[src/rtl/pixel_rmw_pkg.sv]
// Shared types and constants for the pixel read-modify-write engine.
package pixel_rmw_pkg;

  typedef enum logic [2:0] {
    IDLE,
    NEXT,
    READ_REQ,
    READ_WAIT,
    SHADE,
    WRITE_REQ,
    DONE
  } state_e;

  // One ARGB pixel occupies one 32-bit framebuffer word.
  localparam int unsigned BYTES_PER_PIXEL = 4;

endpackage

[src/rtl/pixel_addr_gen.sv]
// Framebuffer byte address of pixel (x, y): base + (y*STRIDE + x)*BYTES.
// The row multiply is a sum of shifted copies of y, one per set stride bit.
module pixel_addr_gen
  import pixel_rmw_pkg::*;
#(
  parameter int unsigned COORD_W = 16,
  parameter int unsigned ADDR_W  = 32,
  parameter int unsigned STRIDE  = 640,
  parameter int unsigned BYTES   = BYTES_PER_PIXEL
) (
  input  logic [COORD_W-1:0] x,
  input  logic [COORD_W-1:0] y,
  input  logic [ADDR_W-1:0]  base,
  output logic [ADDR_W-1:0]  addr
);

  localparam int unsigned BYTE_SHIFT = $clog2(BYTES);

  logic [ADDR_W-1:0] row_off;
  logic [ADDR_W-1:0] pix_idx;

  // Shift-add row offset, then scale the pixel index to bytes.
  always_comb begin
    // NOTE: combinational logic uses blocking '=' so each partial sum is
    // visible to the next loop iteration within the same evaluation.
    row_off = '0;
    for (int i = 0; i < 32; i++) begin
      if (STRIDE[i]) row_off = row_off + (ADDR_W'(y) << i);
    end
    pix_idx = row_off + ADDR_W'(x);
    addr    = base + (pix_idx << BYTE_SHIFT);
  end

endmodule

[src/rtl/pixel_rmw_engine.sv]
// Walks a clipped bounding box in row-major order, reading each pixel from
// the framebuffer, handing it to the shader and writing the result back.
module pixel_rmw_engine
  import pixel_rmw_pkg::*;
#(
  parameter int unsigned COORD_W       = 16,
  parameter int unsigned DATA_W        = 32,
  parameter int unsigned ADDR_W        = 32,
  parameter int unsigned SCREEN_WIDTH  = 640,
  parameter int unsigned SCREEN_HEIGHT = 480,
  parameter int unsigned SHADE_CYCLES  = 1
) (
  input  logic                clock,
  input  logic                reset,
  input  logic                start,
  input  logic [COORD_W-1:0]  x_start,
  input  logic [COORD_W-1:0]  y_start,
  input  logic [COORD_W-1:0]  x_length,
  input  logic [COORD_W-1:0]  y_length,
  input  logic [ADDR_W-1:0]   base_addr_offset,
  input  logic [DATA_W-1:0]   new_color,
  output logic [COORD_W-1:0]  current_x,
  output logic [COORD_W-1:0]  current_y,
  output logic [DATA_W-1:0]   old_color,
  output logic                done,
  output logic                busy,
  output logic [ADDR_W-1:0]   avm_address,
  output logic                avm_read,
  output logic                avm_write,
  output logic [DATA_W-1:0]   avm_writedata,
  output logic [DATA_W/8-1:0] avm_byteenable,
  input  logic                avm_waitrequest,
  input  logic [DATA_W-1:0]   avm_readdata,
  input  logic                avm_readdatavalid
);

  // Coordinates are tracked one bit wider so region end sums never wrap.
  localparam int unsigned        EXT_W      = COORD_W + 1;
  localparam logic [EXT_W-1:0]   SCR_W      = EXT_W'(SCREEN_WIDTH);
  localparam logic [EXT_W-1:0]   SCR_H      = EXT_W'(SCREEN_HEIGHT);
  localparam logic [3:0]         SHADE_LAST = 4'(SHADE_CYCLES - 1);

  state_e             state_q,     state_d;
  logic [COORD_W-1:0] xs_q,        xs_d;
  logic [EXT_W-1:0]   xe_q,        xe_d;
  logic [EXT_W-1:0]   ye_q,        ye_d;
  logic [ADDR_W-1:0]  base_q,      base_d;
  logic [EXT_W-1:0]   ix_q,        ix_d;
  logic [EXT_W-1:0]   iy_q,        iy_d;
  logic [COORD_W-1:0] cur_x_q,     cur_x_d;
  logic [COORD_W-1:0] cur_y_q,     cur_y_d;
  logic [DATA_W-1:0]  old_q,       old_d;
  logic [DATA_W-1:0]  wdata_q,     wdata_d;
  logic [3:0]         shade_cnt_q, shade_cnt_d;

  logic             x_ok, y_ok, xs_ok, ny_ok;
  logic [EXT_W-1:0] ny;

  // Clip tests for the iterator position and for the start of the next row.
  // Columns are contiguous, so once x fails in a row the rest of it fails too.
  always_comb begin
    ny    = iy_q + 1'b1;
    x_ok  = (ix_q < xe_q) && (ix_q < SCR_W);
    y_ok  = (iy_q < ye_q) && (iy_q < SCR_H);
    ny_ok = (ny < ye_q) && (ny < SCR_H);
    xs_ok = ({1'b0, xs_q} < xe_q) && ({1'b0, xs_q} < SCR_W);
  end

  // Next-state and datapath update for the walk / read / shade / write loop.
  always_comb begin
    // NOTE: every _d starts as its _q so no path through the case leaves a
    // signal unassigned, which would otherwise infer a latch.
    state_d     = state_q;
    xs_d        = xs_q;
    xe_d        = xe_q;
    ye_d        = ye_q;
    base_d      = base_q;
    ix_d        = ix_q;
    iy_d        = iy_q;
    cur_x_d     = cur_x_q;
    cur_y_d     = cur_y_q;
    old_d       = old_q;
    wdata_d     = wdata_q;
    shade_cnt_d = shade_cnt_q;

    unique case (state_q)
      IDLE: begin
        if (start) begin
          xs_d    = x_start;
          xe_d    = {1'b0, x_start} + {1'b0, x_length};
          ye_d    = {1'b0, y_start} + {1'b0, y_length};
          base_d  = base_addr_offset;
          ix_d    = {1'b0, x_start};
          iy_d    = {1'b0, y_start};
          state_d = NEXT;
        end
      end
      NEXT: begin
        if (y_ok && x_ok) begin
          cur_x_d = ix_q[COORD_W-1:0];
          cur_y_d = iy_q[COORD_W-1:0];
          ix_d    = ix_q + 1'b1;
          state_d = READ_REQ;
        end else if (y_ok && ny_ok && xs_ok) begin
          cur_x_d = xs_q;
          cur_y_d = ny[COORD_W-1:0];
          ix_d    = {1'b0, xs_q} + 1'b1;
          iy_d    = ny;
          state_d = READ_REQ;
        end else begin
          state_d = DONE;
        end
      end
      READ_REQ: begin
        if (!avm_waitrequest) state_d = READ_WAIT;
      end
      READ_WAIT: begin
        if (avm_readdatavalid) begin
          old_d       = avm_readdata;
          shade_cnt_d = '0;
          state_d     = SHADE;
        end
      end
      SHADE: begin
        if (shade_cnt_q == SHADE_LAST) begin
          wdata_d = new_color;
          state_d = WRITE_REQ;
        end else begin
          shade_cnt_d = shade_cnt_q + 4'd1;
        end
      end
      WRITE_REQ: begin
        if (!avm_waitrequest) state_d = NEXT;
      end
      DONE:    state_d = IDLE;
      default: state_d = IDLE;
    endcase
  end

  // State and datapath registers; reset aborts any region in progress.
  always_ff @(posedge clock or posedge reset) begin
    if (reset) begin
      state_q     <= IDLE;
      xs_q        <= '0;
      xe_q        <= '0;
      ye_q        <= '0;
      base_q      <= '0;
      ix_q        <= '0;
      iy_q        <= '0;
      cur_x_q     <= '0;
      cur_y_q     <= '0;
      old_q       <= '0;
      wdata_q     <= '0;
      shade_cnt_q <= '0;
    end else begin
      // NOTE: registers use non-blocking '<=' so all flops sample the values
      // from before this edge, independent of statement order.
      state_q     <= state_d;
      xs_q        <= xs_d;
      xe_q        <= xe_d;
      ye_q        <= ye_d;
      base_q      <= base_d;
      ix_q        <= ix_d;
      iy_q        <= iy_d;
      cur_x_q     <= cur_x_d;
      cur_y_q     <= cur_y_d;
      old_q       <= old_d;
      wdata_q     <= wdata_d;
      shade_cnt_q <= shade_cnt_d;
    end
  end

  pixel_addr_gen #(
    .COORD_W(COORD_W),
    .ADDR_W (ADDR_W),
    .STRIDE (SCREEN_WIDTH),
    .BYTES  (DATA_W / 8)
  ) u_addr_gen (
    .x   (cur_x_q),
    .y   (cur_y_q),
    .base(base_q),
    .addr(avm_address)
  );

  assign current_x      = cur_x_q;
  assign current_y      = cur_y_q;
  assign old_color      = old_q;
  assign avm_writedata  = wdata_q;
  assign avm_byteenable = '1;
  assign avm_read       = (state_q == READ_REQ);
  assign avm_write      = (state_q == WRITE_REQ);
  assign done           = (state_q == DONE);
  assign busy           = (state_q != IDLE);

endmodule
[config.mk]
export PLATFORM = ihp-sg13g2
export DESIGN_NAME = pixel_rmw_engine
export DESIGN_NICKNAME = d
export VERILOG_FILES = /design/src/rtl/pixel_rmw_pkg.sv /design/src/rtl/pixel_addr_gen.sv /design/src/rtl/pixel_rmw_engine.sv
export SDC_FILE = /design/constraint.sdc
export NUM_CORES = 1
export LEC_CHECK = 0
export BUFFER_PORTS_ARGS = -buffer_cell sg13g2_buf_2
export CORE_MARGIN = 24
export CORE_UTILIZATION = 45
export DETAILED_ROUTE_END_ITERATION = 16
export GPL_ROUTABILITY_DRIVEN = 0
export PLACE_DENSITY = 0.64
export SLEW_MARGIN = 25
export SYNTH_ARGS = -nofsm -noshare
export SYNTH_HDL_FRONTEND = slang
export SYNTH_SLANG_ARGS = --single-unit
[constraint.sdc]
create_clock -name clock -period 5.23 [get_ports clock]
set_clock_uncertainty 0.2 [all_clocks]
set_input_delay 0.2615 -clock clock [delete_from_list [all_inputs] [get_ports clock]]
set_output_delay 0.2615 -clock clock [all_outputs]
set_load 0.02 [all_outputs]
==> results by group <==
Outcome
  • Outcome: finished, final reports clean

Global routing
  • Initial antenna violation count: 0
  • Largest net degree at the start of global routing: 9
  • Number of global-route vias before repair: 13,900
  • Gr ovfl total: 0
  • Tot GR Track Use: 9.09%
  • First-pass GRT wire length: 94,700 um

Synthesis
  • Cell count after synthesis: 1,858
  • Xor/xnor share of the synthesized area: 10.4%
  • Mean Syn Cell Area: 14.8 um^2
  • Complex-gate fraction of the synthesized area: 16.2%
  • Post-Syn Area: 0.0275 mm^2
  • Sequential element share of the synthesized area: 39.1%
  • Yosys reg bits: 219
  • Largest family of logic cells by synthesized area: simple AND/OR/NAND/NOR gates
  • Post-synthesis cell type count: 41
  • Simple-gate share of the synthesized area: 17.7%
  • Mux contribution to synthesized area: 6.82%
  • Synth Flop Type: dfrbpq_1
  • Yosys warns: 1

STA
  • Slew Viols, Final: 0
  • Part of the cycle the worst path needs: 83.3%
  • Relative slew slack: 82.5%
  • RSZ-0062 raised after global routing: no
  • F_max: 230 MHz
  • Final setup violation count: 0
  • Worst Max-Slew Pin Slew: 0.439 ns
  • Minimum clock period: 4.35 ns
  • Final hold violation count: 0
  • Sum of negative setup slack: 0 ns
  • Pins over their fanout limit: 0
  • Hold slack: 0.0282 ns

Placed design
  • Placed Cells: 2,055
  • PortBufs: 296
  • Post-DP HPWL: 49,600 um
  • Placed Area: 0.0290 mm^2

Clock tree
  • Worst-skew pair later-pin latency: 0.31 ns
  • Resize count post-CTS: 0
  • CTS tree: done
  • Clock tree sinks: 219
  • Clk slew on worst S/H paths: 0.03 ns
  • Clk buf depth: 3
  • Clock H-tree levels: 2
  • Num CTS Buffers: 33
  • Clk Tree Root Cell: buf_8

Power and ir drop
  • Pwr dens: 227 mW/mm^2
  • Max IR drop VDD: 3.52 mV
  • P_leak: 1.93 uW

Detailed routing
  • First-pass DRT Iterations: 4
  • Metal2 Wirelength: 35,100 um
  • DR vias: 13,500
  • Violation count after the first detailed-routing iteration: 707
  • Via-per-instance ratio: 6.09
  • Wirelength per Cell: 28.3 um
  • Antenna-violating nets left: 0
  • Metal4 wire length: 1370 um
  • Routed wl Metal3: 26,200 um
  • Total wire length: 62,700 um
  • Post-route DRC: 0

Floorplanning
  • Core area: 0.0597 mm^2
  • Die height: 295 um
  • Die Area: 0.0870 mm^2
  • Row cnt: 64
  • I/O pin cnt: 301
  • Die W: 295 um
  • Initial Utilization: 46.0%
  • Tap cell instance count: 0

Setup path
  • Top delay family on crit path: compound AO/OA/AOI/OAI gates
  • Crit path buf inv count: 2
  • Slowest CP cell: a221oi_1
  • Crit path arrival time: 3.89 ns
  • Crit Path Max Fanout: 7
  • Crit path kind: flip-flop to output port
  • Critical Path Sink Type: output port
  • Worst EP required: 4.77 ns
  • CP startpoint kind: flip-flop
  • CP peak stage delay: 0.37 ns
  • Critical Path, Cell by Cell: buf_1 -> nand2_1 -> a21o_1 -> a22oi_1 -> a21o_1 -> a21oi_1 -> nor4_2 -> mux2_1 -> or3_1 -> a221oi_1 -> o21ai_1 -> nand4_1 -> nand3_1 -> o21ai_1 -> nand3b_1 -> a221oi_1 -> nand2b_2 -> xnor2_1 -> buf_2

Final layout
  • Share of cells above drive strength 1: 15.6%
  • ANT cells: 0
  • Nets: 2,380
  • Register area: 0.0107 mm^2
  • Filler instances: 3,308
  • Layout Cells excl Fill: 2,214
  • Final Instance Area: 0.0324 mm^2
  • Most frequent cells in the layout: buf_2, dfrbpq_1, o21ai_1
  • Area grow syn2layout: 18.2%
  • Finished Core Util: 54.3%
  • Commonest non-fill, non-tap cell in the layout: buf_2
  • Multi-input gate area: 0.0140 mm^2

Flow run
  • Max-Cap Viols: 0

Min path
  • Worst Hold Class: primary input to flip-flop
-- worst min-delay path, cell delays in order --
cell    delay (ns)
buf_2         0.08
and2_1        0.09
a21o_1        0.08
-- metal layers --
layer | track usage [%] | part of all wire [%] | vias up
Metal4 | 0.263 | 2.2 | 0
Metal1 | - | - | 7077
Metal3 | 13.9 | 42 | 191
Metal2 | 23.2 | 56 | 6212
Metal5 | 0 | 0 | -
-- layout make-up --
class | instances | share of cell area (%)
Sequential cell | 219 | 33.1
Timing Repair Buffer | 541 | 17.3
Clock buffer | 34 | 4.42
Tie cell | 4 | 0.0895
Inverter | 115 | 1.95
Multi-Input combinational cell | 1301 | 43.2
-- synthesized netlist by cell type (all sizes together), types with 10 or more instances --
cell / n / area [um^2]
a21o: 42 / 533
a21oi: 95 / 878
a221oi: 38 / 552
a22oi: 53 / 575
and2: 39 / 354
and3: 10 / 127
buf: 222 / 2070
dfrbpq: 219 / 10700
inv: 115 / 631
mux2: 101 / 1830
nand2: 167 / 1210
nand2b: 38 / 350
nand3: 47 / 426
nor2: 129 / 940
nor2b: 26 / 236
nor3: 32 / 298
nor4: 16 / 196
o21ai: 209 / 1900
or2: 23 / 209
or3: 10 / 131
xnor2: 149 / 2160
xor2: 48 / 697
-- sequential cells by signal, summed over array words and instances, names as in the netlist --
name,count
iy_q,17
current_y,16
shade_cnt_q,4
old_color,32
state_q,3
xe_q,17
current_x,16
xs_q,16
base_q,32
ye_q,17
avm_writedata,32
ix_q,17
-- stage by stage --
stage                     worst slack, ns  total power (uW)
after floorplan                     0.853              5300
after global placement               1.35              5880
after detailed placement             1.18              5940
after CTS                           0.825              7380
after global routing                0.434              7750
final                               0.876              7360
-- cell families after synthesis --
logic type,after synthesis
xor gates and xnor gates,197
AOI/OAI and AO/OA,437
buffers and inverters,337
other,1
DFF,219
muxes,102
and+or+nand+nor,565
-- power breakdown --
group / internal (uW) / switching (uW)
clock network: 871 / 496
registers: 3210 / 406
logic: 1100 / 1270
-- final timing paths --
check | startpoint | endpoint | slack, ns | depth (start not counted)
min in group asynchronous | reset | old_color[9]$_DFFE_PP0P_ | 0.10 | 2
max reg2reg | iy_q[2]$_DFFE_PP0P_ | ix_q[8]$_DFFE_PP0P_ | 1.49 | 18
min | x_start[15] | ix_q[15]$_DFFE_PP0P_ | 0.03 | 3
min reg2reg | ix_q[16]$_DFFE_PP0P_ | ix_q[16]$_DFFE_PP0P_ | 0.10 | 1
max | current_y[1]$_DFFE_PP0P_ | avm_address[29] | 0.88 | 19
max in group asynchronous | reset | base_q[10]$_DFFE_PP0P_ | 3.19 | 8
-- repair_timing --
action                     in CTS  in global routing
hold buffers                  125                  0
setup endpoints to repair       0                  0
hold endpoints to repair      129                  0
setup buffers                   0                  0
(Power assumes the default switching activity.)
